[config.mk]
export PLATFORM = asap7
export DESIGN_NAME = prio_scan_display_flat
export DESIGN_NICKNAME = d
export VERILOG_FILES = /design/src/rtl/prio_scan_display_if.sv /design/src/rtl/prio_scan_display.sv /design/src/flat_wrapper.sv
export SDC_FILE = /design/constraint.sdc
export NUM_CORES = 1
export LEC_CHECK = 0
export ABC_CLOCK_PERIOD_IN_PS = 475
export BUFFER_PORTS_ARGS = -buffer_cell BUFx2_ASAP7_75t_R
export CAP_MARGIN = 0
export CORE_AREA = 1 1 10.5 10.7
export CORNER = BC
export DETAILED_ROUTE_END_ITERATION = 6
export DIE_AREA = 0 0 11.5 11.7
export HOLD_SLACK_MARGIN = 3.0
export PLACE_DENSITY = 0.81
export SLEW_MARGIN = 30
export SYNTH_ARGS = -nofsm -noshare
export SYNTH_HDL_FRONTEND = slang
export SYNTH_SLANG_ARGS = --single-unit
[constraint.sdc]
# times in ps, capacitances in fF
create_clock -name clk -period 475 [get_ports clk]
set_input_delay 47.5 -clock clk [delete_from_list [all_inputs] [get_ports clk]]
set_output_delay 47.5 -clock clk [all_outputs]
set_load 5 [all_outputs]
[src/rtl/prio_scan_display_if.sv]
// prio_scan_display_if: pin-side inputs and display/encoder outputs of prio_scan_display
interface prio_scan_display_if #(
  parameter int N_IN = 8
);
  logic [N_IN-1:0] in_raw;
  logic msb_first;
  logic hold;
  logic valid;
  logic [7:0] index;
  logic [7:0] count;
  logic [3:0] dig;
  logic [6:0] seg;
  logic colon;
  modport master (
    output in_raw, msb_first, hold,
    input valid, index, count, dig, seg, colon
  );
  modport slave (
    input in_raw, msb_first, hold,
    output valid, index, count, dig, seg, colon
  );
endinterface

[src/rtl/prio_scan_display.sv]
// prio_scan_display: debounced priority encoder with popcount on a 4-digit multiplexed hex display
module prio_scan_display #(
  parameter int N_IN = 8,
  parameter int STABLE_CYCLES = 50000,
  parameter int REFRESH_DIV = 50000
) (
  input logic clk,
  input logic rst_n,
  prio_scan_display_if.slave bus
);
  localparam int sw = $clog2(STABLE_CYCLES) + 1;
  localparam int rw = $clog2(REFRESH_DIV);
  localparam logic [111:0] font_rom = {
    7'b0111000, 7'b0110000, 7'b1000010, 7'b0110001,
    7'b1100000, 7'b0001000, 7'b0000100, 7'b0000000,
    7'b0001111, 7'b0100000, 7'b0100100, 7'b1001100,
    7'b0000110, 7'b0010010, 7'b1001111, 7'b0000001
  };
  logic [N_IN-1:0] s1, s2, cand, acc;
  logic [sw-1:0] stab_cnt;
  logic [rw-1:0] rc;
  logic [1:0] ptr, nptr;
  logic [3:0] dig_q;
  logic [6:0] seg_q, seg_n, font_base;
  logic [7:0] idx, cnt;
  logic [15:0] word;
  logic [3:0] nib;
  logic wrap;
  // synchronise the raw lines, track the candidate and accept it once stable long enough
  always_ff @(posedge clk) begin
    if (!rst_n) begin
      s1 <= '0;
      s2 <= '0;
      cand <= '0;
      acc <= '0;
      stab_cnt <= '0;
    end else begin
      s1 <= bus.in_raw;
      s2 <= s1;
      if (s2 != cand) begin
        cand <= s2;
        stab_cnt <= '0;
      end else if (stab_cnt != sw'(STABLE_CYCLES - 1)) begin
        stab_cnt <= stab_cnt + 1'b1;
      end else if (!bus.hold) begin
        acc <= cand;
      end
    end
  end
  // popcount and winning index; the later loop overrides so the right end wins per direction
  always_comb begin
    cnt = '0;
    idx = '0;
    for (int i = 0; i < N_IN; i++) begin
      cnt = cnt + 8'(acc[i]);
      if (bus.msb_first && acc[i]) idx = 8'(i);
    end
    for (int i = N_IN - 1; i >= 0; i--) begin
      if (!bus.msb_first && acc[i]) idx = 8'(i);
    end
  end
  // pick the nibble for the digit about to be lit so dig and seg move together
  always_comb begin
    wrap = rc == rw'(REFRESH_DIV - 1);
    nptr = ptr + 2'(wrap);
    word = {cnt, idx};
    nib = word[{nptr, 2'b00} +: 4];
    font_base = 7'(nib) * 7'd7;
    seg_n = (|acc) ? font_rom[font_base +: 7] : 7'h7f;
  end
  // refresh timer, digit pointer and registered display drive
  always_ff @(posedge clk) begin
    if (!rst_n) begin
      rc <= '0;
      ptr <= '0;
      dig_q <= 4'b0001;
      seg_q <= 7'h7f;
    end else begin
      rc <= wrap ? '0 : rc + 1'b1;
      ptr <= nptr;
      dig_q <= 4'b0001 << nptr;
      seg_q <= seg_n;
    end
  end
  assign bus.valid = |acc;
  assign bus.index = idx;
  assign bus.count = cnt;
  assign bus.dig = dig_q;
  assign bus.seg = seg_q;
  assign bus.colon = 1'b1;
endmodule

[src/flat_wrapper.sv]
// flat-port wrapper written by rule: the top's interface ports become plain ports
module prio_scan_display_flat 
#(
  parameter int N_IN = 8,
  parameter int STABLE_CYCLES = 50000,
  parameter int REFRESH_DIV = 50000
)
  (clk, rst_n, bus_in_raw, bus_msb_first, bus_hold, bus_valid, bus_index, bus_count, bus_dig, bus_seg, bus_colon);
  prio_scan_display_if #(.N_IN(N_IN)) bus_i ();
  input logic clk;
  input logic rst_n;
  input wire logic [$bits(bus_i.in_raw)-1:0] bus_in_raw;
  input wire logic [$bits(bus_i.msb_first)-1:0] bus_msb_first;
  input wire logic [$bits(bus_i.hold)-1:0] bus_hold;
  output wire logic [$bits(bus_i.valid)-1:0] bus_valid;
  output wire logic [$bits(bus_i.index)-1:0] bus_index;
  output wire logic [$bits(bus_i.count)-1:0] bus_count;
  output wire logic [$bits(bus_i.dig)-1:0] bus_dig;
  output wire logic [$bits(bus_i.seg)-1:0] bus_seg;
  output wire logic [$bits(bus_i.colon)-1:0] bus_colon;
  assign bus_i.in_raw = bus_in_raw;
  assign bus_i.msb_first = bus_msb_first;
  assign bus_i.hold = bus_hold;
  assign bus_valid = bus_i.valid;
  assign bus_index = bus_i.index;
  assign bus_count = bus_i.count;
  assign bus_dig = bus_i.dig;
  assign bus_seg = bus_i.seg;
  assign bus_colon = bus_i.colon;
  prio_scan_display #(.N_IN(N_IN), .STABLE_CYCLES(STABLE_CYCLES), .REFRESH_DIV(REFRESH_DIV)) u_core (.clk(clk), .rst_n(rst_n), .bus(bus_i));
endmodule
==> results of run 1 <==
sequential cells by signal, indices dropped and copies added (netlist names):
| signal | count |
|---|---|
| u_core.rc | 16 |
| u_core.s2 | 8 |
| u_core.acc | 8 |
| u_core.bus.seg | 7 |
| u_core.ptr | 2 |
| u_core.stab_cnt | 17 |
| u_core.bus.dig | 4 |
| u_core.cand | 8 |
| u_core.s1 | 8 |
cells in the final DEF (no fill, tap or decap), types with 3 or more instances in the layout:
master	synthesis	layout
DFFHQNx1	78	78
INVx1	44	44
BUFx2	25	41
NAND2x1	38	38
AND3x1	27	27
AND2x2	23	23
NOR2x1	23	23
XOR2x2	16	16
OR3x1	16	16
OAI21x1	15	15
OR4x1	14	14
OA211x2	10	10
OR2x2	9	9
TIELOx1	1	9
AO21x1	8	8
XNOR2x2	5	5
AND4x1	5	5
OR5x1	4	4
FAx1	4	4
AO32x1	3	3
per-layer routing:
metal	GRT usage (%)	share of wire, %	up-vias
M1	-	-	1296
M2	14.9	40	1589
M3	13.0	48	126
M4	2.06	6.8	38
M5	3.56	4.9	0
M6	0	0	0
M7	0	0	-
final cells by class:
class | count | area share (%)
sequential | 78 | 40.0
tap | 70 | 3.59
inverter | 44 | 3.39
clock inverter | 3 | 0.821
multi-input combinational | 239 | 44.6
clock buffer | 13 | 2.59
tie | 10 | 0.770
timing repair buffer | 32 | 4.16
where the power goes:
part           leakage, nW  switching, mW  internal [mW]  total (mW)
clock                 1.36         0.0906         0.0774       0.168
sequential            12.5        0.00329          0.250       0.253
combinational         21.7         0.0129         0.0107      0.0236
total                 35.5          0.107          0.338       0.445
cells in the mapped netlist (3+ instances only):
cell | instances | area (sq um)
OR3x1 | 16 | 1.40
AO21x1 | 8 | 0.700
OR4x1 | 14 | 1.43
AO32x1 | 3 | 0.350
AND3x1 | 27 | 2.36
OAI21x1 | 15 | 1.75
DFFHQNx1 | 78 | 22.7
XNOR2x2 | 5 | 0.802
XOR2x2 | 16 | 2.57
NOR2x1 | 23 | 2.01
BUFx2 | 25 | 1.82
INVx1 | 44 | 1.92
FAx1 | 4 | 0.816
OA211x2 | 10 | 1.17
OR5x1 | 4 | 0.467
AND2x2 | 23 | 2.01
OR2x2 | 9 | 0.787
NAND2x1 | 38 | 3.32
AND4x1 | 5 | 0.510
worst reg2reg max path: cells and delay by family (launching register included):
| kind | cells | stage delay (ps) |
|---|---|---|
| AND/OR/NAND/NOR | 4 | 91 |
| AO/OA/AOI/OAI | 3 | 52 |
| flip-flops | 1 | 59 |
| XOR/XNOR | 1 | 36 |
| adder cells (fa/ha/maj) | 4 | 158 |
| buffers and inverters | 3 | 42 |
logic make-up (layout without fill, tap and decap cells):
kind of cell	count (synthesis)	after routing	synth area share, %
AO/OA/AOI/OAI	45	45	10.1
XOR/XNOR	22	22	6.81
adder cells (fa/ha/maj)	4	4	1.57
buffers and inverters	70	92	7.37
flip-flops	78	78	43.7
other	2	10	0.168
AND/OR/NAND/NOR	168	168	30.2
metrics by stage:
| stage | total power, mW | hold slack, ps | utilization (%) |
|---|---|---|---|
| 6_report | 0.445 | 8.46 | 63.6 |
| 5_1_grt | 0.456 | 4.13 | 63.6 |
| 4_1_cts | 0.446 | 7.46 | 63.6 |
| 3_5_place_dp | 0.287 | 33.1 | 61.4 |
| 3_3_place_gp | 0.286 | 33.0 | 61.4 |
| 2_1_floorplan | 0.285 | 32.8 | - |
worst max path at each step:
stage                  start                 to  slack (ps)  cells after the start
3_5_place_dp   u_core.acc[0]  u_core.bus.seg[3]          30                     15
3_3_place_gp   u_core.acc[0]  u_core.bus.seg[3]          44                     15
4_1_cts        u_core.acc[0]  u_core.bus.seg[3]          31                     15
2_1_floorplan  u_core.acc[1]  u_core.bus.seg[3]        -0.5                     16
6_report       u_core.acc[0]  u_core.bus.seg[3]          32                     15
5_1_grt        u_core.acc[0]  u_core.bus.seg[3]          10                     15
==> run metrics, run 1 <==
f_max 2.26 GHz; Hold Path Origin bus_in_raw[1]; CP max FO 7; first-pass GRT wire length 1220 microns; VDD IR max 2.49 mV; Worst Setup End Kind register; Post-DP HPWL 530 microns; design area 56.8 sq um; max-slew violation count 0; Buf/Inv on CP 3; Synth cell types 35; mean area per synthesized cell 0.134 sq um; period utilisation layout 93.2%; PostCTS Resize Cnt 0; hold path depth 2; Die W 11.5 microns; via count of the first global-routing pass 2,924; Slowest-stage cell, CP DFFHQNx1; Placed Cells 473; #FFs+latches synth 78; CTS max path bufs 2; sequential share of the synthesized area 43.7%; endpoints failing setup 0; M3 WL 342 microns; WL final 710 microns; worst-margin pin slew 99.0 ps; clock skew 5.06 ps; CP Launch Type register; share of cells above drive strength 1 29.1%; Worst-Skew Late Latency 48 ps; worst hold path endpoint u_core.s1[1]; max cap viols 0; setup_tns 0 ps; Post-Syn Instances 389; DRC 0; critical path, cell by cell XOR2x2, FAx1, INVx1, FAx1, FAx1, INVx1, FAx1, INVx1, OR3x1, OR5x1, OAI21x1, AOI211x1, AND2x2, NOR2x1, AO211x2; largest net degree at the start of global routing 28; Port Buffers 30; full die area 135 sq um; final hold vios 0; Tightest Hold Check Type input port to register; site row count 35; Final WS setup 32.1 ps; register area 22.7 sq um; placed cell area 54.9 sq um; DRT Pass-1 Iters 4; family with the most delay on the worst path adder cells; detailed-route wire length per cell 1.45 microns; # nets final 430; RePlAce Congestion 0.571; pre-CTS WS 29.8 ps; CTS tree done; GRT overflow 0; async set-reset flop share out of synthesis 0%; M2 Wirelength 284 microns; Inserted Clock Buffers 9; hold-fix buffers at CTS 0; number of diodes 0; Vias 3,049; setup bufs post-CTS 0; worst reg2reg path depth 15; total clock sinks 78; Rel. slew slack 69.0%; Total GRT Usage 6.81%; Via density 6.24; Worst R2R End u_core.bus.seg[3]; Power Density 7830 nW/um^2; Starting Density 58.3%; non-filler cells, final 489; Leakage 35.5 nW; worst r2r src u_core.acc[0]; I/O pin cnt 41; CTS clk-pin slew, worst paths 28 ps; DRT iter0 DRCs 90; setup slack, reg-to-reg 32 ps; Post-Syn Area 52.0 sq um; Worst path max stage delay 59 ps; minimum clock period 443 ps; Synthesis Warnings 1; Core ar. 89.3 sq um; M4 wire len 48 microns; clk root buf BUFx2; Fillers 444; RSZ-0062 raised after global routing false; Top cell by count, worst path FAx1; crit path DAT 484 ps; Die H 11.7 microns; Layout Area Growth over Synthesis 9.19%; Most used DFF post-synth DFFHQNx1; Worst EP required 517 ps; area of the multi-input gates 25.4 sq um; H-Tree Depth 3; kind of critical path register to register; number of nets with antenna violations after routing 0; outcome finished, final reports clean
Power figures use the tool's default switching activity.
==> run 2: changes to the inputs <==
ABC_AREA = 1   (was default)
CORE_AREA = 1 1 10.8 11   (was 1 1 10.5 10.7)
DIE_AREA = 0 0 11.8 12   (was 0 0 11.5 11.7)
PLACE_DENSITY = 0.8   (was 0.81)
==> run 2 against run 1 <==
Effect of this change: cell count grew 10%; global-route usage shrank 0.068 points; total power grew 3.1%; worst hold slack gained 0.32 ps; sequential share of layout area shrank 2.3 points; utilization shrank 0.13 points; routed wire length grew 1.1%; highest routed layer unchanged; worst setup slack gained 33 ps; via count grew 4.8%; cell area grew 6.2%; synthesized cell count grew 11%.
==> run metrics, run 2 <==
outcome finished, final reports clean; most frequent cells in the layout DFFHQNx1 (78), INVx1 (67), NOR2x1 (43), NAND2x1 (43), BUFx2 (41); Rel. slew slack 70.7%; PostCTS Resize Cnt 0; Worst Setup End Kind primary output; period utilisation layout 86.3%; Die H 12 microns; Synth cell types 31; Worst-Skew Late Latency 48 ps; Largest regs u_core.stab_cnt: 17 flops, u_core.rc: 16 flops; share of cells above drive strength 1 24.8%; CP Launch Type register; via count of the first global-routing pass 3,190; first-pass GRT wire length 1280 microns; Most used DFF post-synth DFFHQNx1; simple-gate share of the synthesized area 32.3%; M2 Wirelength 281 microns; Synthesis Warnings 1; hold_ws 8.78 ps; switching share of power 23.4%; DRT iter0 DRCs 27; Total GRT Usage 6.74%; Tightest Hold Check Type input port to register; max reg flops 17; total clock sinks 78; largest family of logic cells by synthesized area simple AND/OR/NAND/NOR gates; final hold vios 0; I/O pin cnt 41; Psw 0.108 mW; CTS tree done; DRC 0; M3 WL 360 microns; setup_tns 0 ps; setup bufs post-CTS 0; Inserted Clock Buffers 9; RSZ-0062 raised after global routing false; hold-fix buffers at CTS 0; endpoints failing setup 0; #FFs+latches synth 78; VDD IR max 2.82 mV; DRT Pass-1 Iters 4; Seq pwr share 55.1%; site row count 36; Port Buffers 30; f_max 2.44 GHz; detailed-route wire length per cell 1.33 microns; XOR/XNOR Fraction of Synth Area 5.55%; RePlAce Congestion 0.559; max cap viols 0; Starting Density 58.1%; async set-reset flop share out of synthesis 0%; Post-DP HPWL 569 microns; Leakage 37.7 nW; Worst EP required 428 ps; Yosys top cell area share 41.2%; worst-margin pin slew 93.7 ps; CTS clk-pin slew, worst paths 29 ps; sequential share of the synthesized area 41.2%; number of nets with antenna violations after routing 0; kind of critical path register to primary output; crit path DAT 363 ps; M4 wire len 50 microns; commonest non-fill, non-tap cell in the layout DFFHQNx1; GRT overflow 0; Int Power 0.351 mW; post-synthesis compound-gate area fraction 11.0%; full die area 142 sq um; clock skew 3.83 ps; # nets final 479; Vias 3,194; WL final 718 microns; mean area per synthesized cell 0.127 sq um; Power Density 7600 nW/um^2; largest net degree at the start of global routing 27; Die W 11.8 microns; most frequent cell after synthesis DFFHQNx1; Via density 5.91; max-slew violation count 0; Top Metal Used M5; minimum clock period 410 ps; CTS max path bufs 2; number of diodes 0; top post-synthesis cells by count DFFHQNx1 (78), INVx1 (67), NAND2x1 (43), NOR2x1 (43), AND3x1 (33); Core ar. 95.0 sq um; H-Tree Depth 3; clock share of power 39.1%; CP max FO 5; top cell type by total area after synthesis DFFHQNx1; combinational fraction of design power 5.8%; Layout Area Growth over Synthesis 9.27%; cells taking the most area after synthesis DFFHQNx1 (41%), NAND2x1 (6.8%), NOR2x1 (6.8%); clk root buf BUFx2; largest reg by FF count u_core.stab_cnt; Post-Syn Instances 433; Post-Syn Area 55.2 sq um; post-synthesis adder-cell area fraction 1.48%
==> run 2: cell types whose count changed after synthesis, sizes merged, moves of 9 or more <==
cell   change
NAND3     +11
NOR2      +25
INV       +25
AOI21     +18
OR2       -10
OR3        -9
OA211     -10
OR4       -12
OA21      +10
==> run 2: kinds of logic (layout without fill, tap and decap cells) <==
| family | Yosys count | count (layout) |
|---|---|---|
| other | 2 | 10 |
| flip-flops | 78 | 78 |
| AO/OA/AOI/OAI | 57 | 57 |
| adder cells (fa/ha/maj) | 4 | 4 |
| AND/OR/NAND/NOR | 184 | 184 |
| buffers and inverters | 89 | 116 |
| XOR/XNOR | 19 | 19 |
==> run 2: worst max-delay path, cell delays in order, from the launching register on <==
cell	delay (ps)
DFFHQNx1	54
XOR2x2	32
FAx1	30
INVx1	13
FAx1	53
FAx1	28
INVx1	15
FAx1	58
BUFx2	32
==> run 2: stage by stage <==
step	cell area (sq um)	setup slack (ps)	power (mW)	std cells	util (%)
2_1_floorplan	55.5	62.5	0.288	441	-
3_3_place_gp	58.4	111	0.289	524	61.4
3_5_place_dp	58.4	101	0.289	524	61.4
4_1_cts	60.3	64.4	0.461	540	63.5
5_1_grt	60.3	51.4	0.471	540	63.5
6_report	60.3	65.0	0.459	540	63.5
==> run 2: cell type report <==
| class | instances | area [sq um] |
|---|---|---|
| clock buffer | 13 | 1.68 |
| clock inverter | 3 | 0.248 |
| fill | 510 | 34.7 |
| inverter | 69 | 3.08 |
| multi-input combinational | 264 | 27.7 |
| sequential | 78 | 22.7 |
| tap | 72 | 2.10 |
| tie | 10 | 0.437 |
| timing repair buffer | 31 | 2.27 |
==> run 2: power groups by stage <==
| stage | combinational, mW | sequential (mW) | clock [mW] |
|---|---|---|---|
| after floorplan | 0.0256 | 0.262 | 0 |
| after global placement | 0.0263 | 0.262 | 0 |
| after detailed placement | 0.0266 | 0.263 | 0 |
| after CTS | 0.0266 | 0.253 | 0.182 |
| after global routing | 0.0278 | 0.253 | 0.190 |
| final | 0.0265 | 0.253 | 0.179 |
==> run 2: final timing paths <==
check,start,to,slack [ps],cells after the start
max reg2reg,u_core.acc[0],u_core.bus.seg[1],99,13
max,u_core.acc[0],bus_count[1],65,8
min reg2reg,u_core.s1[2],u_core.s2[2],31,1
min,bus_in_raw[5],u_core.s1[5],9,2
==> run 2: routing by layer <==
metal / up-vias / track usage (%)
M6: 0 / 0
M7: - / 0
M1: 1380 / -
M3: 116 / 13.7
M5: 0 / 2.97
M4: 31 / 2.06
M2: 1667 / 14.2
==> run 3: changes to the inputs <==
==> constraint.sdc (replaced) <==
# times in ps, capacitances in fF
create_clock -name clk -period 475 [get_ports clk]
set_input_delay 47.5 -clock clk [delete_from_list [all_inputs] [get_ports clk]]
set_output_delay 47.5 -clock clk [all_outputs]
set_load 2 [all_outputs]
==> run 3 against run 2 <==
Effect of this change: first-iteration DRC count is 96% higher; register-to-register slack worse by 3 ps; worst setup slack better by 1.1 ps; worst hold slack better by 1.3 ps; sequential share of layout area is 0.32 points higher; cell area is 0.85% lower.
==> run metrics, run 3 (synthesized netlist as in run 2, its figures left out) <==
Layout Area Growth over Synthesis 8.35%; Worst EP required 428 ps; kind of critical path register to primary output; clock skew 4.07 ps; DRT Pass-1 Iters 3; Vias 3,175; RSZ-0062 raised after global routing false; clk root buf BUFx2; max reg flops 17; outcome finished, final reports clean; VDD IR max 1.82 mV; largest net degree at the start of global routing 27; endpoints failing setup 0; Placed Cells 524; area of the multi-input gates 27.7 sq um; Largest regs u_core.stab_cnt: 17 flops, u_core.rc: 16 flops; Port Buffers 30; design area 59.8 sq um; switching share of power 22.7%; Worst R2R End u_core.bus.seg[1]; GRT overflow 0; CTS max path bufs 2; DRT iter0 DRCs 53; hold_ws 10.1 ps; # nets final 479; most frequent cells in the layout DFFHQNx1 (78), INVx1 (67), NOR2x1 (43), NAND2x1 (43), BUFx2 (43); Via density 5.89; hold-fix buffers at CTS 0; commonest non-fill, non-tap cell in the layout DFFHQNx1; Int Power 0.324 mW; non-filler cells, final 539; Die W 11.8 microns; final hold vios 0; Hold Path Origin bus_in_raw[4]; Psw 0.0954 mW; clock share of power 34.0%; max cap viols 0; worst-margin pin slew 92.1 ps; register area 22.7 sq um; Seq pwr share 60.2%; site row count 36; period utilisation layout 86.1%; Power Density 7020 nW/um^2; setup slack, reg-to-reg 96 ps; Rel. slew slack 71.2%; CTS tree done; Die H 12 microns; H-Tree Depth 3; largest reg by FF count u_core.stab_cnt; CTS clk-pin slew, worst paths 25 ps; placed cell area 58.4 sq um; Worst-Skew Late Latency 46 ps; setup bufs post-CTS 0; Inserted Clock Buffers 9; post-layout util 62.9%; total clock sinks 78; number of diodes 0; first-pass GRT wire length 1280 microns; RePlAce Congestion 0.558; max-slew violation count 0; worst hold path endpoint u_core.s1[4]; Post-DP HPWL 570 microns; detailed-route wire length per cell 1.35 microns; f_max 2.45 GHz; PostCTS Resize Cnt 0; Worst Setup End Kind primary output; hold path depth 2; combinational fraction of design power 5.8%; Total GRT Usage 6.80%; worst reg2reg path depth 13; WL final 729 microns; Leakage 37.2 nW; Fillers 473; share of cells above drive strength 1 24.6%; Core ar. 95.0 sq um; Starting Density 58.1%; via count of the first global-routing pass 3,166; I/O pin cnt 41; worst r2r src u_core.acc[0]; CP max FO 5; minimum clock period 409 ps; full die area 142 sq um; crit path DAT 361 ps; DRC 0; number of nets with antenna violations after routing 0; setup_tns 0 ps; Tightest Hold Check Type input port to register; CP Launch Type register
run 3: changes by cell type in the layout (fill, tap and decap cells not counted), sizes merged:
cell  delta
BUF      +2
INV      -3
run 3: through the flow:
stage                     power, mW  setup slack [ps]
after floorplan               0.286               102
after global routing          0.431              48.7
after detailed placement      0.287              99.0
final                         0.420              66.0
after global placement        0.287               111
after CTS                     0.423              65.8
run 3: per-layer routing:
layer	wire, microns	up-vias	track usage (%)	share of wire [%]
M7	0	-	0	0
M6	0	0	0	0
M5	31	0	3.03	4.3
M4	45	32	2.09	6.2
M3	361	105	13.7	50
M2	290	1658	14.4	40
M1	-	1380	-	-
run 3: worst max path at each step:
stage                        startpoint  slack (ps)  cells past startpoint           endpoint
after floorplan           u_core.acc[0]         102                     13  u_core.bus.seg[0]
final                     u_core.acc[0]          66                      8       bus_count[1]
after global routing      u_core.acc[0]          49                      8       bus_count[1]
after CTS                 u_core.acc[0]          66                      8       bus_count[1]
after global placement    u_core.acc[0]         111                     13  u_core.bus.seg[0]
after detailed placement  u_core.acc[0]          99                     13  u_core.bus.seg[0]
run 3: final cells by class:
type | count | share of cell area [%]
tap | 72 | 3.51
multi-input combinational | 264 | 46.4
inverter | 69 | 5.15
sequential | 78 | 38.0
timing repair buffer | 31 | 3.80
tie | 10 | 0.732
clock buffer | 15 | 2.37
run 3: power by group through the flow:
stage | Sequential (mW) | Combinational [mW] | Clock [mW]
2_1_floorplan | 0.262 | 0.0235 | 0
3_3_place_gp | 0.262 | 0.0243 | 0
3_5_place_dp | 0.263 | 0.0245 | 0
4_1_cts | 0.253 | 0.0246 | 0.146
5_1_grt | 0.253 | 0.0257 | 0.152
6_report | 0.253 | 0.0244 | 0.143
run 3: worst max-delay path: stages, from the launching register on:
cell      delay, ps
DFFHQNx1         53
XOR2x2           32
FAx1             29
INVx1            13
FAx1             54
FAx1             30
INVx1            16
FAx1             59
BUFx2            28
